`config.mk`:
```
export PLATFORM = asap7
export DESIGN_NAME = instruction_loader
export DESIGN_NICKNAME = d
export VERILOG_FILES = /design/src/rtl/loader_pkg.sv /design/src/rtl/word_assembler.sv /design/src/rtl/instruction_loader.sv
export SDC_FILE = /design/constraint.sdc
export NUM_CORES = 1
export LEC_CHECK = 0
export ABC_AREA = 1
export BUFFER_PORTS_ARGS = -buffer_cell BUFx2_ASAP7_75t_R
export CAP_MARGIN = 0
export CORE_MARGIN = 2
export CORE_UTILIZATION = 50
export CORNER = BC
export DETAILED_ROUTE_END_ITERATION = 6
export PLACE_DENSITY = 0.72
export SLEW_MARGIN = 20
export SYNTH_ARGS = -nofsm -noshare
export SYNTH_HDL_FRONTEND = slang
export SYNTH_SLANG_ARGS = --single-unit
```
`constraint.sdc`:
```
# times in ps, capacitances in fF
create_clock -name clk -period 290 [get_ports clk]
set_input_delay 29 -clock clk [delete_from_list [all_inputs] [get_ports clk]]
set_output_delay 29 -clock clk [all_outputs]
set_load 2 [all_outputs]
```
`src/rtl/loader_pkg.sv`:
```
// Shared types and constants for the instruction loader.
package loader_pkg;

  typedef enum logic [1:0] {
    IDLE,
    LOAD,
    CHECK,
    DONE
  } loader_state_t;

  localparam int BYTES_PER_WORD = 4;

endpackage

```
`src/rtl/word_assembler.sv`:
```
// Packs a byte stream into big-endian 32-bit words. The completed word is
// presented combinationally in the cycle its last byte is accepted, so the
// caller can register it into the memory port with no extra latency.
module word_assembler
  import loader_pkg::*;
(
  input  logic        clk,
  input  logic        clear,
  input  logic        accept,
  input  logic [7:0]  in_byte,
  output logic        word_valid,
  output logic [31:0] word
);

  logic [1:0]  byte_cnt;
  logic [23:0] shift_q;

  assign word_valid = accept && (byte_cnt == 2'(BYTES_PER_WORD - 1));
  assign word       = {shift_q, in_byte};

  // Byte counter wraps after the fourth byte, ready for the next word.
  always_ff @(posedge clk) begin
    if (clear) begin
      byte_cnt <= '0;
      shift_q  <= '0;
    end else if (accept) begin
      byte_cnt <= byte_cnt + 2'd1;
      shift_q  <= {shift_q[15:0], in_byte};
    end
  end

endmodule

```
`src/rtl/instruction_loader.sv`:
```
// Instruction memory loader: byte stream in, consecutive word writes out.
// Build option: define LOADER_CHECKSUM_EN to expect a 4-byte trailer holding
// the 32-bit sum of the payload words; a mismatch raises a sticky error.
//
// state | meaning
// IDLE  | waiting for start, no bytes accepted
// LOAD  | accepting payload bytes, one write per 4 bytes
// CHECK | accepting the checksum trailer word
// DONE  | load finished, done pulses in the following cycle
module instruction_loader
  import loader_pkg::*;
#(
  parameter int ADDR_W = 10
) (
  input  logic              clk,
  input  logic              reset,
  input  logic              start,
  input  logic [ADDR_W-1:0] base_addr,
  input  logic [ADDR_W:0]   word_count,
  input  logic              in_valid,
  input  logic [7:0]        in_byte,
  output logic              in_ready,
  output logic              mem_we,
  output logic [ADDR_W-1:0] mem_addr,
  output logic [31:0]       mem_wdata,
  output logic              busy,
  output logic              done,
  output logic              error
);

  localparam logic [ADDR_W:0] ONE = {{ADDR_W{1'b0}}, 1'b1};

`ifdef LOADER_CHECKSUM_EN
  localparam loader_state_t AFTER_LOAD = CHECK;
`else
  localparam loader_state_t AFTER_LOAD = DONE;
`endif

  loader_state_t     state, state_nxt;
  logic [ADDR_W-1:0] base_q;
  logic [ADDR_W:0]   count_q;
  logic [ADDR_W:0]   index_q;
  logic              accept;
  logic              start_ok;
  logic              last_word;
  logic              word_valid;
  logic [31:0]       word;

  assign accept    = in_valid && in_ready;
  assign start_ok  = (state == IDLE) && start;
  assign last_word = ((index_q + ONE) == count_q);

  word_assembler u_asm (
    .clk        (clk),
    .clear      (reset || start_ok),
    .accept     (accept),
    .in_byte    (in_byte),
    .word_valid (word_valid),
    .word       (word)
  );

  // State register.
  always_ff @(posedge clk) begin
    if (reset) state <= IDLE;
    else       state <= state_nxt;
  end

  // Next-state decode.
  always_comb begin
    state_nxt = state;
    unique case (state)
      IDLE:    if (start) state_nxt = (word_count == '0) ? DONE : LOAD;
      LOAD:    if (word_valid && last_word) state_nxt = AFTER_LOAD;
      CHECK:   if (word_valid) state_nxt = DONE;
      DONE:    state_nxt = IDLE;
      default: state_nxt = IDLE;
    endcase
  end

  // Registered status outputs; done trails the DONE state by one cycle.
  always_ff @(posedge clk) begin
    if (reset) begin
      in_ready <= 1'b0;
      busy     <= 1'b0;
      done     <= 1'b0;
    end else begin
      in_ready <= (state_nxt == LOAD) || (state_nxt == CHECK);
      busy     <= (state_nxt == LOAD) || (state_nxt == CHECK);
      done     <= (state == DONE);
    end
  end

  // Load parameters, word index and the memory write port.
  always_ff @(posedge clk) begin
    if (reset) begin
      base_q    <= '0;
      count_q   <= '0;
      index_q   <= '0;
      mem_we    <= 1'b0;
      mem_addr  <= '0;
      mem_wdata <= '0;
    end else begin
      mem_we <= 1'b0;
      if (start_ok) begin
        base_q  <= base_addr;
        count_q <= word_count;
        index_q <= '0;
      end else if ((state == LOAD) && word_valid) begin
        mem_we    <= 1'b1;
        mem_addr  <= base_q + index_q[ADDR_W-1:0];
        mem_wdata <= word;
        index_q   <= index_q + ONE;
      end
    end
  end

`ifdef LOADER_CHECKSUM_EN
  logic [31:0] csum_q;
  logic        error_q;

  // Running payload sum and trailer comparison; error sticks until next start.
  always_ff @(posedge clk) begin
    if (reset || start_ok) begin
      csum_q  <= '0;
      error_q <= 1'b0;
    end else if ((state == LOAD) && word_valid) begin
      csum_q <= csum_q + word;
    end else if ((state == CHECK) && word_valid && (word != csum_q)) begin
      error_q <= 1'b1;
    end
  end

  assign error = error_q;
`else
  assign error = 1'b0;
`endif

endmodule
```
; ---- Yosys cells after proc, flatten, opt, wreduce, memory -nomap -nowiden
; Cells that the tools add are included.
[op_classes]
addsub = 3
n_eq_ne = 7
mux = 6
n_bitwise = 1
reduce_logical = 11
[ops]
columns = operator, n
row1 = "11-bit by 1-bit adder with 11-bit output, second input constant", 1
row2 = 11-bit equality test, 1
row3 = 11-bit zero test, 1
row4 = 10-bit adder, 1
row5 = "2-bit equality test, second input constant", 4
row6 = 2-bit 2-to-1 mux, 4
row7 = 2-bit case mux with 4 select lines, 1
row8 = 1-bit logical AND, 5
row9 = "2-bit by 1-bit equality test with 1-bit output, second input constant", 2
row10 = "2-bit by 1-bit adder with 2-bit output, second input constant", 1
row11 = 2-bit zero test, 1
row12 = 1-bit logical OR, 2
row13 = 2-bit AND reduction, 1
row14 = 2-bit OR reduction, 1
row15 = 1-bit 2-to-1 mux, 1
row16 = 1-bit NOT, 1
[totals]
ff_bits = 105
input_bits = 33
elab_cells = 39

; ---- Logic depth before layout (Yosys ltp)
; Gate-level depths: netlist of run 1.
[logic_depth]
ltp_word = 7
mapped_depth = 14
depth_no_buf = 13

; ---- Hierarchy
; A second synthesis of run 1 with hierarchy kept.
[hier_totals]
cells_unflattened = 646
area_unflattened_um2 = 81.546
[modules_own_cells]
columns = mod, n_inst, cells_each, area_each_um2, seq_area_each_um2
row1 = instruction_loader, 1, 522, 64.108, 23.036
row2 = word_assembler, 1, 124, 17.438, 7.582

; ---- Worst setup path after synthesis of run 1
; Ideal clock, no wire load.
[synth_timing]
path_kind = reg-to-reg
start = reg index_q[1]
end = reg mem_addr[8]
setup_ps = 15.0
t_arrival_ps = 239.4
t_required_ps = 275.0
path_slack_ps = 35.6
path_stages_with_launch = 14
synth_period_minus_slack_ps = 254.4
cell_sequence = DFFHQNx1 > INVx1 > FAx1 > INVx1 > FAx1 > INVx1 > FAx1 > OA211x2 > INVx1 > NAND2x1 > NOR2x1 > OAI22x1 > XOR2x2 > AOI21x1
[synth_via]
elab_chain_len = 1
[synth_lines]
columns = element, line
row1 = from (decl), instruction_loader.sv:42  ; logic [ADDR_W:0] index_q;
row2 = from (signal assigned), instruction_loader.sv:112  ; index_q <= index_q + ONE;
row3 = 10-bit adder, instruction_loader.sv:110  ; mem_addr <= base_q + index_q[ADDR_W-1:0];
row4 = to (signal assigned), instruction_loader.sv:110
row5 = to (decl), instruction_loader.sv:24  ; output logic [ADDR_W-1:0] mem_addr,
; Every way passes these cells.
; A chain may end at the register's enable or synchronous reset.

; ---- Final worst setup path of run 1
; Ends and elaborated chain as after synthesis.

==> results of run 1 <==
## flip-flops by register name, indices dropped and copies added (netlist names), 2 cells and up
signal / count
u_asm.byte_cnt: 2
base_q: 10
mem_wdata: 32
index_q: 11
mem_addr: 10
count_q: 11
state: 2
u_asm.shift_q: 24
## cells in the final DEF (no fill, tap or decap), drive strengths merged
master and n:
XNOR2 4, AND2 29, DFFHQN 105, AND3 4
AOI21 27, XOR2 17, MAJ 1, NAND3 5
AOI22 1, OAI21 10, NAND2 34, OR5 1
AO32 1, OR4 2, OA211 12, TIELO 1
NOR3 3, INV 105, FA 3, AO21 45
OAI22 1, BUF 130, OA21 98, NOR2 50
## layer usage
metal  global-route usage [%]  wire length [um]
M7                          0                 0
M6                          0                 0
M5                       1.38                39
M4                       3.38               152
M3                       14.6               725
M2                       14.2               550
## power groups by stage
stage                     Combinational (mW)  Clock, mW  Sequential, mW
after floorplan                       0.0825          0           0.585
final                                  0.108      0.388           0.564
after global placement                0.0987          0           0.586
after detailed placement              0.0994          0           0.586
after global routing                   0.114      0.407           0.565
after CTS                              0.108      0.393           0.564
## layout make-up
| cell class | count | area, um^2 |
|---|---|---|
| inverters | 102 | 4.49 |
| fillers | 777 | 59.1 |
| repair buffers | 117 | 8.72 |
| tie cells | 1 | 0.0437 |
| clock inverters | 3 | 0.394 |
| multi-input cells | 348 | 36.5 |
| well taps | 88 | 2.57 |
| clock buffers | 13 | 1.94 |
| flip-flops and latches | 105 | 30.6 |
## logic make-up after synthesis
group | share of synthesized area, %
compound gates | 26.9
xor+xnor | 4.52
fa+ha+maj | 0.998
buf+inv | 9.83
flops | 41.1
other cells | 0.0587
simple gates | 16.5
## tightest hold or removal path: stages
cell,delay [ps]
BUFx2,10
BUFx2,12
OA21x2,16
## how the worst max path moves through the flow
stage,end,cells past startpoint,slack (ps)
6_report,mem_addr[8],13,21
5_1_grt,mem_addr[8],13,7
4_1_cts,mem_addr[8],13,19
3_5_place_dp,mem_addr[8],13,23
3_3_place_gp,mem_addr[8],13,26
2_1_floorplan,mem_addr[8],13,36
## per-stage QoR
stage | utilization, % | setup slack (ps) | power, mW
floorplan | - | 35.6 | 0.668
global placement | 55.9 | 26.3 | 0.685
detailed placement | 55.9 | 23.0 | 0.686
CTS | 59.0 | 18.7 | 1.07
global route | 59.1 | 6.95 | 1.09
finish | 59.1 | 20.9 | 1.06
==> results.py, run 1 <==
metrics = {
    "power_and_ir_drop": {
        "p_comb_share_pct": 10.2,
        "power.internal_mw": 0.796,
        "p_clk_share_pct": 36.6,
        "power_switching_mw": 0.265,
        "peakVddDrop_uv": 4090,
        "powerDensity_nw_per_um2": 12400,
        "cellLeakagePower_nw": 57.0,
        "p_sw_share_pct": 25.0,
        "seq_power_share_pct": 53.2,
    },
    "place": {
        "placed_cells": 731,
        "post_dp_cell_area_um2": 80.7,
        "place_congestion": 0.548,
        "hpwlAfterDp_mm": 1.04,
        "io_buffers": 78,
    },
    "min_path": {
        "whs_path_depth": 3,
        "hold_path.class": "in -> reg",
        "hold_path_end": "base_q[4]",
        "hold_start": "base_addr[4]",
    },
    "cells_and_area": {
        "diodes": 0,
        "final_cells": 777,
        "final_area_um2": 85.3,
        "fin_nets": 720,
        "drive_gt1_share_pct": 43.8,
        "area_growth_pct": 14.5,
    },
    "global_routing": {
        "grt_pass1_wl_mm": 2.39,
        "grt_max_degree": 56,
        "grt_pass1_vias": 4933,
        "grt_overflow": 0,
        "gr-usage-all-layers_pct": 6.94,
    },
    "clock_tree": {
        "cts_made_buffers": 9,
        "ctsRootBufferMaster": "BUFx4",
        "cts_tree": "done",
        "max-clock-path-buffers": 2,
        "clk_pin_slew_ps": 24,
        "cts_htree_levels": 3,
        "cts_sinks": 105,
        "cts_setup_buffers": 0,
        "postCtsHoldBufs": 29,
        "cts_resized": 0,
        "clk-insertion-delay-late_ps": 51,
    },
    "sta": {
        "fin_tns_setup_ps": 0,
        "rsz0062_at_grt": "false",
        "skew_ps": 4.23,
        "finalSetupViolCount": 0,
        "max_freq_mhz": 3720,
        "min_period_ps": 269,
        "maxSlewViolCount": 0,
        "slew_headroom_pct": 58.9,
        "fin_crit_sh_pct": 92.8,
        "hold_violations": 0,
        "worstMarginPinSlew_ps": 132,
        "holdWs_ps": 1.98,
    },
    "worst_setup_path": {
        "crit_family": "adder cells",
        "r2r-start": "index_q[1]",
        "cp.required_ps": 328,
        "crit_start": "index_q[1]",
        "cpMaxStageDelayCell": "DFFHQNx1",
        "arrival_ps": 307,
        "worst_setup_path_start_kind": "flip-flop",
        "path_max_fanout": 3,
        "cp_slowest_stage_delay_ps": 52,
        "path_cells": "INVx1, FAx1, INVx1, FAx1, INVx1, FAx1, OA211x2, INVx1, NAND2x1, NOR2x1, OAI22x1, XOR2x2, AOI21x1",
        "reg2reg_slack_ps": 21,
        "path_class": "reg -> reg",
        "endpoint_kind": "flip-flop",
        "crit_top_cell": "INVx1",
        "path_buf_inv": 4,
        "r2r_end": "mem_addr[8]",
        "r2r_cells": 13,
    },
    "floorplan": {
        "die_area_um2": 263,
        "die_h_um": 16.2,
        "die_w_um": 16.2,
        "initial_utilization_pct": 51.6,
        "io_pins": 80,
        "core-area_um2": 144,
        "row_count": 44,
    },
    "route": {
        "via_per_inst": 6.43,
        "dr.pass1.iters": 4,
        "vias": 4997,
        "drc": 0,
        "final_antenna_net_count": 0,
        "wire_per_inst_um": 1.89,
        "drtIter0Drc": 97,
        "routed_wl_mm": 1.47,
    },
    "synth": {
        "synth_most_common_cell": "DFFHQNx1",
        "synthTopCellsByCount": "DFFHQNx1, INVx1, OA21x2, NOR2x1, AO21x1",
        "synthTopCellsByArea": "DFFHQNx1, OA21x2, INVx1",
        "synthFlopType": "DFFHQNx1",
        "yosysSeqAreaShare_pct": 41.1,
        "synth_seq_cells": 105,
        "synthCells": 593,
        "yosysWarnings": 1,
        "synth_fp_nets": 629,
        "ys_types": 32,
        "syn_area_um2": 74.5,
        "synth_top_area_share_pct": 41.1,
        "synth_top_area_cell": "DFFHQNx1",
        "syn_area_per_cell_um2": 0.126,
        "synth-async-reset-ratio_pct": 0,
    },
    "flow_run": {
        "drv_cap": 0,
    },
    "status": {
        "status": "finished, final reports clean",
    },
}
(Power assumes the default switching activity.)
==> run 2: changes to the inputs <==
BUFFER_PORTS_ARGS = unset   (was -buffer_cell BUFx2_ASAP7_75t_R)
CORE_MARGIN = unset   (was 2)
DONT_BUFFER_PORTS = 1   (was unset)
GPL_TIMING_DRIVEN = 0   (was unset)
PLACE_DENSITY = 0.68   (was 0.72)
==> results.py, run 2 (synthesis results as in run 1) <==
metrics = {
    "clock_tree": {
        "cts_sinks": 105,
        "postCtsHoldBufs": 61,
        "cts_resized": 0,
        "cts_htree_levels": 3,
        "cts_setup_buffers": 0,
        "clk_pin_slew_ps": 23,
        "max-clock-path-buffers": 2,
        "cts_tree": "done",
        "clk-insertion-delay-late_ps": 51,
        "cts_made_buffers": 9,
        "ctsRootBufferMaster": "BUFx4",
    },
    "sta": {
        "fin_tns_setup_ps": 0,
        "slew_headroom_pct": 77.7,
        "worstMarginPinSlew_ps": 71.5,
        "skew_ps": 4.28,
        "min_period_ps": 272,
        "worst_slack_ps": 17.9,
        "max_freq_mhz": 3680,
        "hold_violations": 0,
        "rsz0062_at_grt": "false",
        "finalSetupViolCount": 0,
        "fin_crit_sh_pct": 93.8,
        "maxSlewViolCount": 0,
    },
    "global_routing": {
        "grt_pass1_vias": 4856,
        "grt_overflow": 0,
        "grt_pass1_wl_mm": 2.31,
        "gr-usage-all-layers_pct": 9.28,
        "grt_max_degree": 18,
    },
    "floorplan": {
        "row_count": 44,
        "die_h_um": 14.2,
        "initial_utilization_pct": 51.6,
        "core-area_um2": 144,
        "die_w_um": 14.2,
        "io_pins": 80,
        "die_area_um2": 202,
    },
    "worst_setup_path": {
        "worst_setup_path_start_kind": "flip-flop",
        "path_class": "reg -> reg",
        "crit_start": "index_q[1]",
        "reg2reg_slack_ps": 18,
        "endpoint_kind": "flip-flop",
        "r2r_end": "mem_addr[8]",
        "arrival_ps": 312,
        "crit_end": "mem_addr[8]",
        "path_max_fanout": 3,
        "r2r_cells": 13,
        "r2r-start": "index_q[1]",
        "cp.required_ps": 330,
    },
    "route": {
        "vias": 5041,
        "via_per_inst": 6.61,
        "dr.pass1.iters": 3,
        "routed_wl_mm": 1.47,
        "wire_per_inst_um": 1.93,
        "drtIter0Drc": 64,
        "drc": 0,
        "final_antenna_net_count": 0,
    },
    "cells_and_area": {
        "diodes": 0,
        "biggestRegsByFlops": "mem_wdata: 32 flops, u_asm.shift_q: 24 flops",
        "largest_register": "mem_wdata",
        "layout_common_cells": "DFFHQNx1, BUFx2, INVx1",
        "area_growth_pct": 12.4,
        "final_util_pct": 58.0,
        "filler_cell_count": 781,
        "fin_nets": 706,
        "layout_commonest_cell": "DFFHQNx1",
        "largest_register_ffs": 32,
        "drive_gt1_share_pct": 42.7,
    },
    "power_and_ir_drop": {
        "cellLeakagePower_nw": 55.4,
        "peakVddDrop_uv": 3120,
        "powerDensity_nw_per_um2": 11700,
    },
    "place": {
        "io_buffers": 0,
        "dp_slack_ps": 20.5,
        "hpwlAfterDp_mm": 1.11,
        "place_congestion": 0.551,
    },
    "status": {
        "status": "finished, final reports clean",
    },
    "min_path": {
        "whs_path_depth": 3,
        "hold_path.class": "in -> reg",
    },
    "flow_run": {
        "drv_cap": 0,
    },
}
==> run 2: changes by cell type in the layout (fill, tap and decap cells not counted) <==
cell / before / now
CKINVDCx6p67: 0 / 1
BUFx2: 108 / 102
BUFx4f: 1 / 2
BUFx3: 8 / 1
INVx3: 0 / 1
INVx8: 2 / 0
INVx5: 1 / 0
BUFx24: 1 / 0
BUFx12: 2 / 0
INVx6: 0 / 2
==> run 2: per-stage QoR <==
stage / total power, mW / hold slack [ps] / cell area (um^2) / instances
5_1_grt: 1.00 / 0.285 / 83.7 / 763
6_report: 0.979 / 3.44 / 83.7 / 763
2_1_floorplan: 0.668 / 34.6 / 74.5 / 593
3_3_place_gp: 0.678 / 34.7 / 77.0 / 681
3_5_place_dp: 0.678 / 34.8 / 77.0 / 681
4_1_cts: 0.980 / 0.601 / 83.3 / 758
==> run 2: area by class of cell <==
type | instances | area (um^2) | share of cell area, %
multi-input combinational | 348 | 36.5 | 43.6
sequential | 105 | 30.6 | 36.6
timing repair buffer | 66 | 4.81 | 5.75
inverter | 102 | 4.49 | 5.37
buffer | 37 | 2.83 | 3.38
tap | 88 | 2.57 | 3.07
clock buffer | 12 | 1.18 | 1.41
clock inverter | 4 | 0.656 | 0.784
tie | 1 | 0.0437 | 0.0523
==> run 2: worst max-delay path, cell delays in order (launching register included) <==
cell and delay [ps]:
DFFHQNx1 51, INVx1 18, FAx1 20, INVx1 12, FAx1 19, INVx1 18
FAx1 26, OA211x2 26, INVx1 7, NAND2x1 12, NOR2x1 11, OAI22x1 10
XOR2x2 23, AOI21x1 8
==> run 2: power by group <==
group	internal [mW]	switching, mW
clock network	0.105	0.196
logic	0.0572	0.0564
registers	0.555	0.00914
total	0.717	0.262
==> run 2: worst min-delay path by stage <==
| stage | to | slack (ps) | startpoint |
|---|---|---|---|
| 2_1_floorplan | base_q[1] | 35 | base_addr[1] |
| 3_3_place_gp | base_q[7] | 35 | base_addr[7] |
| 3_5_place_dp | base_q[7] | 35 | base_addr[7] |
| 4_1_cts | mem_wdata[24] | 0.6 | reset |
| 5_1_grt | base_q[5] | 0.3 | base_addr[5] |
| 6_report | count_q[9] | 3 | word_count[9] |
==> run 2: routing by layer <==
layer	GRT usage (%)	routed length, um	vias to the layer above
M1	-	-	2019
M2	19.2	554	2717
M3	19.8	741	241
M4	3.85	129	64
M5	2.09	47	0
M6	0	0	0
M7	0	0	-
==> run 3: changes to the inputs <==
SYNTH_HIERARCHICAL = 1   (was unset)
SYNTH_MINIMUM_KEEP_SIZE = 0   (was unset)
==> results.py, run 3 <==
metrics = {
    "status": {
        "status": "finished, final reports clean",
    },
    "sta": {
        "min_period_ps": 256,
        "fin_tns_setup_ps": 0,
        "fin_crit_sh_pct": 88.2,
        "holdWs_ps": 2.82,
        "slew_headroom_pct": 75.7,
        "finalSetupViolCount": 0,
        "max_freq_mhz": 3910,
        "worst_slack_ps": 34.2,
        "maxSlewViolCount": 0,
        "hold_violations": 0,
        "rsz0062_at_grt": "false",
        "worstMarginPinSlew_ps": 77.7,
        "skew_ps": 3.93,
    },
    "synth": {
        "yosysWarnings": 33,
        "syn_area_per_cell_um2": 0.126,
        "synth-async-reset-ratio_pct": 0,
        "synthTopCellsByCount": "OA21x2, INVx1, DFFHQNx1, NOR2x1, NAND2x1",
        "synthTopCellsByArea": "DFFHQNx1, OA21x2, INVx1",
        "synth_top_area_share_pct": 37.5,
        "synth_most_common_cell": "OA21x2",
        "synth_fp_nets": 681,
        "synth_top_area_cell": "DFFHQNx1",
        "syn_area_um2": 81.5,
        "ys_types": 35,
        "synthFlopType": "DFFHQNx1",
        "synthCells": 646,
        "synth_seq_cells": 105,
        "yosysSeqAreaShare_pct": 37.5,
    },
    "power_and_ir_drop": {
        "power_switching_mw": 0.298,
        "cellLeakagePower_nw": 59.0,
        "p_clk_share_pct": 35.1,
        "powerDensity_nw_per_um2": 12500,
        "p_sw_share_pct": 26.1,
        "power.internal_mw": 0.843,
        "finalPower_mw": 1.14,
        "p_comb_share_pct": 14.0,
        "peakVddDrop_uv": 4530,
        "seq_power_share_pct": 50.9,
    },
    "cells_and_area": {
        "largest_register_ffs": 32,
        "drive_gt1_share_pct": 43.8,
        "layout_common_cells": "OA21x2, INVx1, DFFHQNx1",
        "biggestRegsByFlops": "mem_wdata: 32 flops, u_asm/shift_q: 24 flops",
        "diodes": 0,
        "layout_commonest_cell": "OA21x2",
        "largest_register": "mem_wdata",
        "area_growth_pct": 12.3,
        "final_util_pct": 56.6,
        "fin_nets": 756,
    },
    "worst_setup_path": {
        "path_buf_inv": 3,
        "r2r-start": "busy",
        "endpoint_kind": "flip-flop",
        "r2r_cells": 16,
        "path_cells": "INVx1, AND2x2, BUFx6f, NAND2x1, NOR2x1, NAND2x1, NOR2x1, INVx1, NOR2x1, NAND2x1, NOR2x1, NAND2x1, NOR2x1, NAND3x1, AOI21x1, AOI21x1",
        "cp.required_ps": 335,
        "cpMaxStageDelayCell": "DFFHQNx1",
        "worst_setup_path_start_kind": "flip-flop",
        "path_class": "reg -> reg",
        "crit_top_cell": "NOR2x1",
        "reg2reg_slack_ps": 34,
        "cp_slowest_stage_delay_ps": 39,
        "r2r_end": "busy",
        "crit_family": "simple AND/OR/NAND/NOR gates",
        "arrival_ps": 301,
        "path_max_fanout": 9,
    },
    "clock_tree": {
        "cts_resized": 0,
        "max-clock-path-buffers": 2,
        "cts_made_buffers": 9,
        "postCtsHoldBufs": 61,
        "clk-insertion-delay-late_ps": 51,
        "clk_pin_slew_ps": 23,
        "ctsRootBufferMaster": "BUFx4",
        "cts_sinks": 105,
        "cts_setup_buffers": 0,
        "cts_tree": "done",
        "cts_htree_levels": 3,
    },
    "floorplan": {
        "row_count": 47,
        "core-area_um2": 162,
        "io_pins": 80,
        "die_h_um": 14.8,
        "die_area_um2": 218,
        "die_w_um": 14.8,
        "initial_utilization_pct": 50.4,
    },
    "place": {
        "place_congestion": 0.547,
        "io_buffers": 0,
        "dp_slack_ps": 33.1,
        "hpwlAfterDp_mm": 1.20,
    },
    "route": {
        "m4_wirelength_um": 154,
        "wire_per_inst_um": 1.95,
        "via_per_inst": 6.50,
        "routed_wl_mm": 1.60,
        "vias": 5326,
        "drc": 0,
        "dr.pass1.iters": 2,
        "wl_m3_um": 719,
        "final_antenna_net_count": 0,
        "drtIter0Drc": 88,
        "wl_m2_um": 667,
    },
    "global_routing": {
        "grt_pass1_vias": 5076,
        "grt_pass1_wl_mm": 2.53,
        "grt_overflow": 0,
        "gr-usage-all-layers_pct": 9.29,
        "grt_max_degree": 19,
    },
    "min_path": {
        "whs_path_depth": 3,
        "hold_path.class": "in -> reg",
        "hold_path_end": "count_q[4]",
        "hold_start": "word_count[4]",
    },
    "flow_run": {
        "drv_cap": 0,
    },
}
[run 3: changes by cell type after synthesis, sizes merged, moves of 8 or more]
cell	change
OA21	+26
NAND2	+8
AO21	-36
AOI211	+24
OAI21	+8
INV	+22
BUF	+10
[run 3: power by group through the flow]
stage          sequential, mW  clock, mW  combinational [mW]
2_1_floorplan           0.601          0               0.123
3_3_place_gp            0.603          0               0.134
3_5_place_dp            0.603          0               0.135
4_1_cts                 0.581      0.403               0.159
5_1_grt                 0.583      0.416               0.167
6_report                0.581      0.400               0.160
[run 3: metal layers]
metal	up-vias	part of all wire, %	GRT usage [%]
M1	2182	-	-
M2	2835	42	22.4
M3	257	45	17.4
M4	52	9.6	2.97
M5	0	3.8	2.79
M6	0	0	0
M7	-	0	0
[run 3: area by class of cell]
type,count,area (um^2)
flip-flops and latches,105,30.6
well taps,94,2.74
repair buffers,64,4.67
inverters,124,5.55
multi-input cells,369,41.2
clock inverters,3,0.598
tie cells,1,0.0437
fillers,867,70.1
clock buffers,13,2.03
plain buffers,47,4.13
[run 3: worst max-delay path by stage]
stage                from     endpoint  slack (ps)  cells after the start
2_1_floorplan  index_q[0]  mem_addr[8]          48                     14
3_3_place_gp         busy         busy          33                     16
3_5_place_dp         busy         busy          33                     16
4_1_cts              busy         busy          34                     16
5_1_grt              busy         busy          21                     16
6_report             busy         busy          34                     16
[run 3: stage by stage]
step,instances,cell area (um^2)
final,820,91.6
after global placement,740,84.3
after detailed placement,740,84.3
after CTS,817,91.4
after global routing,820,91.6
after floorplan,646,81.5
[run 3: worst register-to-register path, stage by stage, from the launching register on]
cell and delay [ps]:
DFFHQNx1 39, INVx1 13, AND2x2 20, BUFx6f 15, NAND2x1 24, NOR2x1 14
NAND2x1 17, NOR2x1 13, INVx1 9, NOR2x1 10, NAND2x1 10, NOR2x1 10
NAND2x1 10, NOR2x1 10, NAND3x1 15, AOI21x1 10, AOI21x1 10
[run 3: logic make-up (layout without fill, tap and decap cells)]
logic type / after synthesis / in the layout / synth area share [%]
AO/OA/AOI/OAI: 210 / 210 / 29.4
buffers and inverters: 171 / 251 / 11.9
AND/OR/NAND/NOR: 132 / 132 / 15.7
flip-flops: 105 / 105 / 37.5
XOR/XNOR: 24 / 24 / 4.76
adder cells (fa/ha/maj): 3 / 3 / 0.662
other: 1 / 1 / 0.0536
